--- src/rtl/insn_loader.sv ---
// insn_loader: boot-time loader that streams a length-prefixed, XOR-checksummed
// byte image into instruction memory as little-endian 32-bit words.
//
// Ports:
//   clk, rst      clock and synchronous active-high reset
//   in_valid      in_data holds a byte
//   in_data       stream byte (count lo, count hi, 4*N data bytes, checksum)
//   in_ready      a byte can be accepted this cycle (low once DONE/ERR)
//   mem_w         one-cycle write strobe into instruction memory
//   mem_addr      write address, BASE_ADDR + word index
//   mem_w_v       write data
//   done          image loaded and checksum matched
//   err           header count too large or checksum mismatch
//   words_loaded  number of words written since reset
module insn_loader #(
    parameter logic [31:0] BASE_ADDR = 32'd0,
    parameter int unsigned MAX_WORDS = 4096
) (
    input  logic        clk,
    input  logic        rst,
    input  logic        in_valid,
    input  logic [7:0]  in_data,
    output logic        in_ready,
    output logic        mem_w,
    output logic [31:0] mem_addr,
    output logic [31:0] mem_w_v,
    output logic        done,
    output logic        err,
    output logic [15:0] words_loaded
);
    typedef enum logic [2:0] {HDR0, HDR1, DATA, CHK, DONE, ERR} state_t;

    state_t      state_q, state_d;
    logic [15:0] n_q, n_d;
    logic [15:0] word_idx_q, word_idx_d;
    logic [1:0]  byte_idx_q, byte_idx_d;
    logic [23:0] word_q, word_d;
    logic [7:0]  chk_q, chk_d;
    logic        mem_w_q, mem_w_d;
    logic [31:0] mem_addr_q, mem_addr_d;
    logic [31:0] mem_w_v_q, mem_w_v_d;
    logic [15:0] n_hdr;
    logic        acc;

    assign in_ready     = (state_q != DONE) && (state_q != ERR);
    assign acc          = in_valid && in_ready;
    assign n_hdr        = {in_data, n_q[7:0]};
    assign mem_w        = mem_w_q;
    assign mem_addr     = mem_addr_q;
    assign mem_w_v      = mem_w_v_q;
    assign done         = (state_q == DONE);
    assign err          = (state_q == ERR);
    assign words_loaded = word_idx_q;

    always_comb begin
        state_d    = state_q;
        n_d        = n_q;
        word_idx_d = word_idx_q;
        byte_idx_d = byte_idx_q;
        word_d     = word_q;
        chk_d      = chk_q;
        mem_w_d    = 1'b0;
        mem_addr_d = mem_addr_q;
        mem_w_v_d  = mem_w_v_q;
        if (acc) begin
            // the checksum byte itself is compared, never folded in
            chk_d = (state_q == CHK) ? chk_q : chk_q ^ in_data;
            case (state_q)
                HDR0: begin
                    n_d[7:0] = in_data;
                    state_d  = HDR1;
                end
                HDR1: begin
                    n_d     = n_hdr;
                    state_d = (32'(n_hdr) > MAX_WORDS) ? ERR : (n_hdr == 16'd0) ? CHK : DATA;
                end
                DATA: begin
                    byte_idx_d = byte_idx_q + 2'd1;
                    // low bytes arrive first, so shifting in from the top leaves them at the bottom
                    word_d     = {in_data, word_q[23:8]};
                    if (byte_idx_q == 2'd3) begin
                        mem_w_d    = 1'b1;
                        mem_w_v_d  = {in_data, word_q};
                        mem_addr_d = BASE_ADDR + 32'(word_idx_q);
                        word_idx_d = word_idx_q + 16'd1;
                        state_d    = (word_idx_d == n_q) ? CHK : DATA;
                    end
                end
                CHK:     state_d = (in_data == chk_q) ? DONE : ERR;
                default: state_d = state_q;
            endcase
        end
    end

    always_ff @(posedge clk) begin
        if (rst) begin
            state_q    <= HDR0;
            n_q        <= '0;
            word_idx_q <= '0;
            byte_idx_q <= '0;
            word_q     <= '0;
            chk_q      <= '0;
            mem_w_q    <= 1'b0;
            mem_addr_q <= '0;
            mem_w_v_q  <= '0;
        end else begin
            state_q    <= state_d;
            n_q        <= n_d;
            word_idx_q <= word_idx_d;
            byte_idx_q <= byte_idx_d;
            word_q     <= word_d;
            chk_q      <= chk_d;
            mem_w_q    <= mem_w_d;
            mem_addr_q <= mem_addr_d;
            mem_w_v_q  <= mem_w_v_d;
        end
    end
endmodule

--- config.mk ---
export PLATFORM = asap7
export DESIGN_NAME = insn_loader
export DESIGN_NICKNAME = d
export VERILOG_FILES = /design/src/rtl/insn_loader.sv
export SDC_FILE = /design/constraint.sdc
export NUM_CORES = 1
export LEC_CHECK = 0
export ABC_CLOCK_PERIOD_IN_PS = 260
export BUFFER_PORTS_ARGS = -buffer_cell BUFx2_ASAP7_75t_R
export CAP_MARGIN = 20
export CORE_AREA = 0.8 0.8 16 16.2
export CORNER = BC
export CTS_CLUSTER_SIZE = 14
export DETAILED_ROUTE_END_ITERATION = 8
export DIE_AREA = 0 0 16.8 17
export GPL_ROUTABILITY_DRIVEN = 1
export GPL_TIMING_DRIVEN = 0
export PLACE_DENSITY = 0.59
export SLEW_MARGIN = 20
export SYNTH_ARGS = -nofsm -noshare
export SYNTH_HDL_FRONTEND = slang
export SYNTH_SLANG_ARGS = --single-unit
--- constraint.sdc ---
# times in ps, capacitances in fF
create_clock -name clk -period 260 [get_ports clk]
set_input_delay 13 -clock clk [delete_from_list [all_inputs] [get_ports clk]]
set_output_delay 13 -clock clk [all_outputs]
set_load 10 [all_outputs]
== After elaboration in Yosys (flattened, before gate mapping) ==
Index checks and enable logic that the tools add are counted.

* Add/subtract/negate cells: 2
* $mul: 0
* Divide/modulo/power cells: 0
* Magnitude comparators: 1
* Equality and inequality tests: 11
* Shifts and indexed selects: 0
* Multiplexer cells: 7
* Bitwise gates (word level): 4
* Reductions and logical operators: 12

{| class="wikitable"
|+ Operators with widths
! cell !! number
|-
| 16-bit by 1-bit adder with 16-bit output (second input constant) || 1
|-
| 16-bit == test || 1
|-
| 16-bit by 13-bit > comparator with 1-bit output (second input constant) || 1
|-
| 16-bit logical NOT || 1
|-
| 3-bit case mux with 4 select lines || 1
|-
| 8-bit == test || 1
|-
| 2-bit AND reduction || 4
|-
| 8-bit XOR || 1
|-
| 3-bit by 2-bit == test with 1-bit output (second input constant) || 2
|-
| 3-bit == test (second input constant) || 2
|-
| 3-bit 2-to-1 mux || 2
|-
| 3-bit inequality test (second input constant) || 2
|-
| 3-bit AND reduction || 2
|-
| 1-bit 2-to-1 mux || 4
|-
| 4-bit nonzero test || 1
|-
| 3-bit by 1-bit == test with 1-bit output (second input constant) || 1
|-
| 3-bit logical NOT || 1
|-
| 1-bit NOT || 3
|-
| 3-bit OR reduction || 1
|-
| 2-bit by 1-bit adder with 2-bit output (second input constant) || 1
|-
| 2-bit == test (second input constant) || 1
|-
| 1-bit logical AND || 2
|-
| 2-bit inequality test (second input constant) || 1
|}

* Bits in registers: 118
* Latch bits: 0
* RAM bits: 0
* Bits in read-only memories: 0
* Bits of input ports: 11
* Memories kept: 0

== Depth between registers and ports, before layout ==
Gate-level depths: netlist of run 1.

* Depth after elaboration: 5
* Mapped depth: 9
* Gate-level depth less buffers: 7

== Least setup slack after synthesis of run 1 ==
OpenSTA, ideal clock, no wires.

* Path type: reg2reg
* Start: register word_idx_q[0], in the netlist words_loaded[0]
* End: register state_q[0]
* Setup time: 15.2 ps
* Data arrival time: 248.7 ps
* Setup slack: -3.9 ps
* Stages on the path, launching flop included: 8
* Path buffers: 0
* Cells stage by stage: DFFHQNx1 OR5x1 OR3x2 OR3x2 XNOR2x2 AND5x1 AND5x1 OA211x2

* Cells in the longest elaborated chain, start to end: 5

{| class="wikitable"
|+ RTL lines
! item !! line !! RTL
|-
| start, declared || 35 || <nowiki>logic [15:0] word_idx_q, word_idx_d;</nowiki>
|-
| start signal, assigned || 109 || <nowiki>word_idx_q <= word_idx_d;</nowiki>
|-
| 16-bit by 1-bit adder with 16-bit output || 85 || <nowiki>word_idx_d = word_idx_q + 16'd1;</nowiki>
|-
| 16-bit == test || 86 || <nowiki>state_d = (word_idx_d == n_q) ? CHK : DATA;</nowiki>
|-
| 1-bit 2-to-1 mux || 86 ||
|-
| 3-bit 2-to-1 mux || 81 || <nowiki>if (byte_idx_q == 2'd3) begin</nowiki>
|-
| 3-bit case mux with 4 select lines || 68 || <nowiki>case (state_q)</nowiki>
|-
| end signal, assigned || 107 || <nowiki>state_q <= state_d;</nowiki>
|-
| end, declared || 33 || <nowiki>state_t state_q, state_d;</nowiki>
|}

No other way between the ends. The select of a mux whose other input is x is not followed.
A chain may end at the register's enable or synchronous reset.

== Worst setup path after layout of run 1 ==
* Start: register word_idx_q[4], in the netlist words_loaded[4]
* End: register state_q[0]

Same word-level chain as after synthesis.

==> results of run 1 <==
## layout by cell type, fill, tap and decap left out, drive strengths merged, types with 15 or more instances in the layout
| cell type | instances |
|---|---|
| AND3 | 19 |
| DFFHQN | 118 |
| OA21 | 16 |
| TIELO | 16 |
| NAND2 | 51 |
| OAI22 | 20 |
| XNOR2 | 19 |
| OA211 | 44 |
| AO22 | 28 |
| OR3 | 15 |
| BUF | 184 |
| INV | 98 |
## worst max path at each step
stage	start	to	slack (ps)	cells past startpoint
after floorplan	words_loaded[0]$_SDFFE_PP0P_	state_q[0]$_SDFFE_PP0P_	-0.8	7
after global placement	words_loaded[0]$_SDFFE_PP0P_	state_q[0]$_SDFFE_PP0P_	-18	7
after detailed placement	words_loaded[0]$_SDFFE_PP0P_	state_q[0]$_SDFFE_PP0P_	-17	7
after CTS	words_loaded[4]$_SDFFE_PP0P_	state_q[0]$_SDFFE_PP0P_	4	7
after global routing	state_q[1]$_SDFFE_PP0P_	mem_addr[8]$_SDFFE_PP0P_	0.6	9
final	words_loaded[4]$_SDFFE_PP0P_	state_q[0]$_SDFFE_PP0P_	3	7
## timing repair
action	CTS	global route
endpoints found under the setup margin	1	1
hold endpoints to repair	42	0
resized for setup	1	0
hold buffers	26	0
setup buffers	7	2
pin swaps	2	1
## cells by family after synthesis
| kind of cell | after synthesis | synth area share (%) |
|---|---|---|
| compound gates | 146 | 22.9 |
| buf+inv | 145 | 10.5 |
| simple gates | 126 | 15.2 |
| flops | 118 | 45.0 |
| xor+xnor | 30 | 6.31 |
| other cells | 1 | 0.0572 |
## per-layer routing
| metal | vias to the layer above | track usage (%) |
|---|---|---|
| M1 | 2153 | - |
| M2 | 2965 | 17.1 |
| M3 | 288 | 13.3 |
| M4 | 67 | 2.34 |
| M5 | 0 | 2.34 |
| M6 | 0 | 0 |
| M7 | - | 0 |
## final cells by class
class	instances	area, um2
tie cells	16	0.700
clock inverters	9	0.860
multi-input cells	302	34.0
fillers	1117	139
flip-flops and latches	118	34.4
clock buffers	23	5.35
inverters	89	3.92
repair buffers	105	7.79
well taps	114	3.32
plain buffers	56	4.13
## metrics by stage
| stage | hold WS [ps] | TNS (ps) |
|---|---|---|
| final | 2.44 | 0 |
| after global routing | 0.957 | 0 |
| after CTS | 0.900 | 0 |
| after detailed placement | 23.3 | -17.4 |
| after global placement | 22.9 | -18.5 |
| after floorplan | 7.73 | -0.780 |
## report_power, final
part	total, mW	switching (mW)	leakage [nW]	internal [mW]
sequential	0.721	0.0165	19.4	0.705
clock	0.938	0.329	5.88	0.610
combinational	0.156	0.0836	36.6	0.0727
total	1.82	0.429	61.9	1.39
## critical path: stages (launching register included)
cell and delay [ps]:
DFFHQNx1 40, OR5x1 44, OR3x2 32, OR3x2 30, XNOR2x2 22, AND5x1 26, AND5x1 29, OA211x2 21
## sequential cells by signal, indices dropped and copies added, names as in the netlist
name	flops
mem_w_v	32
word_q	24
mem_addr	16
n_q	16
words_loaded	16
chk_q	8
state_q	3
byte_idx_q	2
mem_w	1
==> results.toml, run 1 <==
[placement]
dp.cells = 765
placed_cell_area_um2 = 85.6
gp_routability_congestion = 0.541
place.detailed.hpwl_um = 1170
detailedPlace.worstSlack_ps = -17.4
port-buffer-count = 70

[sta]
slew_headroom_pct = 83.6
drv_slew = 0
setup_slack_of_the_critical_path_after_layout_ps = 3.38
final.period_utilization_pct = 98.7
skew_ps = 4.28
fmax_mhz = 3900
rsz0062_at_grt = "no"
final_hold_viol_count = 0
finalWorstPathRequiredPeriod_ps = 257
worstMarginPinSlew_ps = 52.3
setup_viol = 0

[clock_tree]
clk_pin_slew_worst_paths_ps = 12
worst_skew_pair.late_latency_ps = 62
root_buffer = "BUFx4"
tritoncts.num_buffers = 17
cts_buffer_depth = 2
htreeDepth = 4
tritoncts = "built"
clock_sink_count = 118

[run_status]
run_status = "completed"

[finish]
layout-drive-gt1-share_pct = 42.2
num_antenna_cells = 0
fin_area_um2 = 94.5
fin_nets = 716
final_non_filler_cell_total = 832
area_delta_synth_final_pct = 23.5
final_util_pct = 40.5

[setup_path]
regToRegStartpoint = "words_loaded[4]$_SDFFE_PP0P_"
regToRegEndpoint = "state_q[0]$_SDFFE_PP0P_"
critPathArrivalTime_ps = 308
crit_type = "register to register"
setup.worst_path.end_class = "register"
startpoint_type = "register"
critPathRequiredTime_ps = 312
number_of_cells_on_the_worst_reg_to_reg_path = 7
critical_path.max_fanout = 5
r2r_setup_slack_ps = 3

[pwr]
power_consumption_mw = 1.82
power_density_mw_per_mm2 = 19200
worst_ir_drop_vdd_mv = 5.82
power.static_leakage_nw = 61.9

[route]
wl_m2_um = 706
finalWirelength_um = 1650
wire_per_inst_um = 1.99
detailroute.wirelength.m4_um = 120
avgViaCountPerCell = 6.58
vias_after_detailed_routing = 5473
drt_iter0_drc = 86
detail-route-antenna-nets = 0
first_pass_iters = 4
length_of_routed_m3_wiring_um = 768
maxUsedRoutingLayer = "M5"
route.detailed.drc = 0

[synth]
syn_avg_cell_area_um2 = 0.135
cell_type_with_the_highest_aggregate_area_in_the_netlist = "DFFHQNx1"
synthArstFlopShare_pct = 0
post_synthesis_cell_type_count = 32
synth-warning-count = 1
postSynthCellCount = 566
synth_common_cells = "DFFHQNx1 (118), INVx1 (87), BUFx2 (53)"
synth_top_flop_cell = "DFFHQNx1"
synth_area_um2 = 76.5
synth.ff_latch_count = 118
synth.area.top_cells = "DFFHQNx1 (45%), OA211x2 (6.7%), NAND2x1 (5.7%)"
yosysSeqAreaShare_pct = 45.0
cell_with_the_most_instances_after_synthesis = "DFFHQNx1"
post-synth-top-area-fraction_pct = 45.0

[worst_hold_path]
min_path_cells = 4
min-delay-start = "in_data[7]"
holdPathEnd = "mem_w_v[31]$_SDFFE_PP0P_"
min-delay-path-class = "input port to register"

[global_routing]
grt_pass1_wl_um = 2560
grt_start_max_net_pins = 17
globalRouteTotalUtil_pct = 7.13
grt_pass1_vias = 5068
residual_overflow_from_global_routing = 0

[die]
die_h_um = 17
floorplan.die_area_um2 = 286
initial_utilization_pct = 32.8
fp-row-count = 57
die_width_um = 16.8
core_um2 = 234
number_of_placed_i_o_pins = 95

[flow_run]
timing.max_cap.violations = 0
No activity file was read; power rests on OpenSTA's default activity.
==> inputs of run 2 (changes only) <==
CORE_AREA = 0.8 0.8 15.7 15.9   (was 0.8 0.8 16 16.2)
DIE_AREA = 0 0 16.5 16.7   (was 0 0 16.8 17)
PLACE_DENSITY = 0.61   (was 0.59)
==> run 2 against run 1 <==
Compared with the run above: global-route usage is 0.42 points higher; non-clock buffer count is 2 higher; maximum frequency grew 0.60%; largest cell class unchanged; largest power group unchanged; highest routed layer is now M6.
==> results.toml, run 2 (synthesized netlist as in run 1, its figures left out) <==
[run_status]
run_status = "completed"

[setup_path]
crit_type = "register to register"
crit_family = "simple AND/OR/NAND/NOR gates"
slowest_delay_ps = 45
setup.worst_path.end_class = "register"
timing.critical_path.buf_inv = 0
startpoint_type = "register"
timing.critical_path.cells = "OR5x1 -> OR3x2 -> OR4x1 -> XNOR2x2 -> AND4x1 -> AND5x2 -> OA211x2"
critical_path.max_fanout = 5
critPathArrivalTime_ps = 307
critical_path.slowest_cell = "OR5x1"
critPathRequiredTime_ps = 312

[pwr]
worst_ir_drop_vdd_mv = 5.59
power_density_mw_per_mm2 = 20800
power.static_leakage_nw = 63.9

[global_routing]
residual_overflow_from_global_routing = 0
grt_start_max_net_pins = 17
grt_pass1_wl_um = 2590
grt_pass1_vias = 5056
globalRouteTotalUtil_pct = 7.55

[sta]
fmax_mhz = 3920
final.period_utilization_pct = 98.1
setup_viol = 0
worst_hold_check_slack_ps = 2.42
finalWorstPathRequiredPeriod_ps = 255
worstMarginPinSlew_ps = 51.6
final_hold_viol_count = 0
slew_headroom_pct = 83.9
drv_slew = 0
skew_ps = 3.48
setup_slack_of_the_critical_path_after_layout_ps = 4.91

[die]
core_um2 = 221
initial_utilization_pct = 34.7
floorplan.die_area_um2 = 276
die_h_um = 16.7
die_width_um = 16.5
fp-row-count = 55
number_of_placed_i_o_pins = 95

[finish]
final_non_filler_cell_total = 830
area_delta_synth_final_pct = 25.8
layout.cells.most_common = "BUFx2"
mostFrequentLayoutCells = "BUFx2 (148), DFFHQNx1 (117), INVx1 (87), NAND2x1 (50), OA211x2 (44)"
num_antenna_cells = 0
fin_nets = 718
layout-drive-gt1-share_pct = 42.8
fillerInstances = 1076
final_util_pct = 43.6
largest_register_ffs = 32

[route]
wl_m2_um = 690
drt_iter0_drc = 129
detail-route-antenna-nets = 0
length_of_routed_m3_wiring_um = 820
avgViaCountPerCell = 6.61
route.detailed.drc = 0
detailroute.wirelength.m4_um = 129
first_pass_iters = 4
wire_per_inst_um = 2.04
vias_after_detailed_routing = 5490
finalWirelength_um = 1690
maxUsedRoutingLayer = "M6"

[placement]
port-buffer-count = 70
dp.cells = 761
place.detailed.hpwl_um = 1180
detailedPlace.worstSlack_ps = -17.9
gp_routability_congestion = 0.562

[clock_tree]
tritoncts = "built"
clk_pin_slew_worst_paths_ps = 13
root_buffer = "BUFx4"
tritoncts.num_buffers = 17
cts_buffer_depth = 2
worst_skew_pair.late_latency_ps = 62
htreeDepth = 4
clock_sink_count = 118

[worst_hold_path]
min-delay-path-class = "input port to register"

[flow_run]
timing.max_cap.violations = 0
-- run 2: per-layer routing --
| layer | up-vias | global-route usage (%) |
|---|---|---|
| M7 | - | 0 |
| M3 | 285 | 14.9 |
| M2 | 2977 | 17.3 |
| M5 | 2 | 2.40 |
| M4 | 70 | 2.30 |
| M6 | 0 | 0 |
| M1 | 2156 | - |
-- run 2: repair_timing --
action                     4_1_cts  5_1_grt
gates resized for setup          0        5
pin swaps                        2        9
setup buffers                    6        6
setup endpoints to repair        1       15
hold endpoints to repair        42        0
hold buffers                    25        0
-- run 2: area by class of cell --
class / instances / area [um2] / area share (%)
repair buffers: 107 / 7.98 / 8.29
clock buffers: 27 / 6.93 / 7.20
well taps: 110 / 3.21 / 3.33
clock inverters: 5 / 0.539 / 0.561
flip-flops and latches: 118 / 34.4 / 35.8
inverters: 89 / 3.94 / 4.09
plain buffers: 56 / 4.13 / 4.29
tie cells: 16 / 0.700 / 0.727
multi-input cells: 302 / 34.4 / 35.7
-- run 2: report_power, final --
group          switching (mW)  internal (mW)  total, mW
logic                  0.0847         0.0726      0.157
registers              0.0166          0.705      0.721
clock network           0.334          0.788       1.12
-- run 2: path summary, 6_finish.rpt --
path                                                   start                        to  slack [ps]  cells after the start
worst max-delay path            words_loaded[0]$_SDFFE_PP0P_   state_q[0]$_SDFFE_PP0P_           5                      7
worst min-delay path                              in_data[2]  mem_w_v[26]$_SDFFE_PP0P_           2                      4
worst max register to register  words_loaded[0]$_SDFFE_PP0P_   state_q[0]$_SDFFE_PP0P_           5                      7
worst min register to register       word_q[13]$_SDFFE_PP0P_  mem_w_v[13]$_SDFFE_PP0P_          33                      1
-- run 2: tightest hold or removal path, stage by stage --
cell    delay, ps
BUFx2          11
BUFx2          15
BUFx2          20
AO22x1         17
-- run 2: stage by stage --
step	cell area (um2)	total power, mW	TNS (ps)
finish	96.2	2.00	0
global route	96.2	2.04	-0.172
CTS	95.3	2.00	0
detailed placement	85.5	0.888	-17.9
global placement	85.5	0.886	-17.9
floorplan	77.2	0.871	-0.780
==> inputs of run 3 (changes only) <==
BUFFER_PORTS_ARGS = not set   (was -buffer_cell BUFx2_ASAP7_75t_R)
DONT_BUFFER_PORTS = 1   (was not set)
PLACE_DENSITY = 0.57   (was 0.61)
==> run 3 against run 2 <==
Compared with the run above: combinational power barely moved; critical endpoint unchanged; critical path depth did not move; clock skew rose by 0.76 ps; global-route usage fell by 0.062 points; critical path type unchanged; worst hold slack got worse by 0.46 ps; register-to-register slack improved by 2 ps; first-iteration DRC count fell by 10%; core utilization fell by 2.8 points; count of clock-buffer cells in the layout rose by 1.
==> results.toml, run 3 (synthesized netlist as in run 1, its figures left out) <==
[sta]
skew_ps = 4.24
worstMarginPinSlew_ps = 92.5
final.period_utilization_pct = 97.3
slew_headroom_pct = 71.1
final_hold_viol_count = 0
setup_viol = 0
final.setup.tns_ps = 0
fmax_mhz = 3950
rsz0062_at_grt = "no"
drv_slew = 0
finalWorstPathRequiredPeriod_ps = 253

[setup_path]
slowest_delay_ps = 45
timing.critical_path.buf_inv = 0
startpoint_type = "register"
path_common_cell = "OR3x2"
setup.worst_path.end_class = "register"
critical_path.slowest_cell = "OR5x1"
timing.critical_path.cells = "OR5x1 -> OR3x2 -> OR3x2 -> XNOR2x2 -> AND5x2 -> AND5x1 -> OA211x2"
critical_path.max_fanout = 5
regToRegStartpoint = "words_loaded[0]$_SDFFE_PP0P_"
crit_family = "simple AND/OR/NAND/NOR gates"
crit_type = "register to register"
critPathArrivalTime_ps = 305
critPathRequiredTime_ps = 312
crit_path_start = "words_loaded[0]$_SDFFE_PP0P_"

[global_routing]
grt_pass1_vias = 4915
globalRouteTotalUtil_pct = 7.49
grt_start_max_net_pins = 17
residual_overflow_from_global_routing = 0
grt_pass1_wl_um = 2570

[run_status]
run_status = "completed"

[route]
avgViaCountPerCell = 6.89
drt_iter0_drc = 116
route.detailed.drc = 0
length_of_routed_m3_wiring_um = 789
wire_per_inst_um = 2.20
finalWirelength_um = 1670
wl_m2_um = 667
maxUsedRoutingLayer = "M5"
first_pass_iters = 4
detailroute.wirelength.m4_um = 148
detail-route-antenna-nets = 0
vias_after_detailed_routing = 5227

[finish]
fin_area_um2 = 89.9
layout-drive-gt1-share_pct = 36.4
final_util_pct = 40.8
num_antenna_cells = 0
area_delta_synth_final_pct = 17.6
largest_register_ffs = 32
layout.cells.most_common = "DFFHQNx1"
final_non_filler_cell_total = 759
mostFrequentLayoutCells = "DFFHQNx1 (117), INVx1 (86), BUFx2 (83), NAND2x1 (50), OA211x2 (44)"
fin_nets = 647

[placement]
place.detailed.hpwl_um = 1180
dp.cells = 691
port-buffer-count = 0
placed_cell_area_um2 = 80.4
gp_routability_congestion = 0.551

[clock_tree]
htreeDepth = 4
root_buffer = "BUFx4"
clk_pin_slew_worst_paths_ps = 12
cts_buffer_depth = 2
worst_skew_pair.late_latency_ps = 62
tritoncts.num_buffers = 17
clock_sink_count = 118
tritoncts = "built"

[die]
initial_utilization_pct = 34.7
core_um2 = 221
fp-row-count = 55
die_width_um = 16.5
number_of_placed_i_o_pins = 95
die_h_um = 16.7
floorplan.die_area_um2 = 276

[pwr]
power_density_mw_per_mm2 = 20900
power_consumption_mw = 1.88
worst_ir_drop_vdd_mv = 4.79
power.static_leakage_nw = 57.5

[flow_run]
timing.max_cap.violations = 0

[worst_hold_path]
min-delay-path-class = "input port to register"
min-delay-start = "in_data[7]"
## run 3: final timing paths
check	end	slack, ps	depth (start not counted)
min	mem_w_v[31]$_SDFFE_PP0P_	2	4
max reg2reg	state_q[0]$_SDFFE_PP0P_	7	7
max	state_q[0]$_SDFFE_PP0P_	7	7
min reg2reg	mem_w_v[13]$_SDFFE_PP0P_	34	1
## run 3: worst min-delay path, stage by stage
cell,delay (ps)
BUFx2,10
BUFx2,15
BUFx2,19
AO22x1,16
## run 3: area by class of cell
class / instances / area (um2)
multi-input combinational: 302 / 34.2
sequential: 118 / 34.4
clock buffer: 28 / 6.24
clock inverter: 4 / 0.379
tap: 110 / 3.21
fill: 1055 / 131
tie: 16 / 0.700
buffer: 56 / 4.13
timing repair buffer: 36 / 2.73
inverter: 89 / 3.94
## run 3: what timing repair did
item / 4_1_cts / 5_1_grt
endpoints found under the setup margin: 1 / 1
hold endpoints to repair: 62 / 0
setup buffers: 6 / 1
hold buffers: 29 / 0
gates resized for setup: 0 / 3
pin swaps: 3 / 6
## run 3: routing by layer
metal	vias to the layer above	track usage [%]
M7	-	0
M6	0	0
M5	0	2.54
M4	70	2.81
M3	272	14.5
M2	2871	16.9
M1	2014	-
## run 3: stage by stage
step | hold slack [ps] | setup slack [ps]
2_1_floorplan | 7.73 | -0.780
3_3_place_gp | 8.52 | -18.5
3_5_place_dp | 8.70 | -18.4
4_1_cts | 1.29 | 0.500
5_1_grt | 1.13 | 0.298
6_report | 1.95 | 6.94
## run 3: report_power, final
| part | switching (mW) | leakage [nW] | internal (mW) |
|---|---|---|---|
| clock network | 0.312 | 6.32 | 0.688 |
| registers | 0.0165 | 19.4 | 0.705 |
| logic | 0.0834 | 31.7 | 0.0717 |
| total | 0.412 | 57.5 | 1.46 |
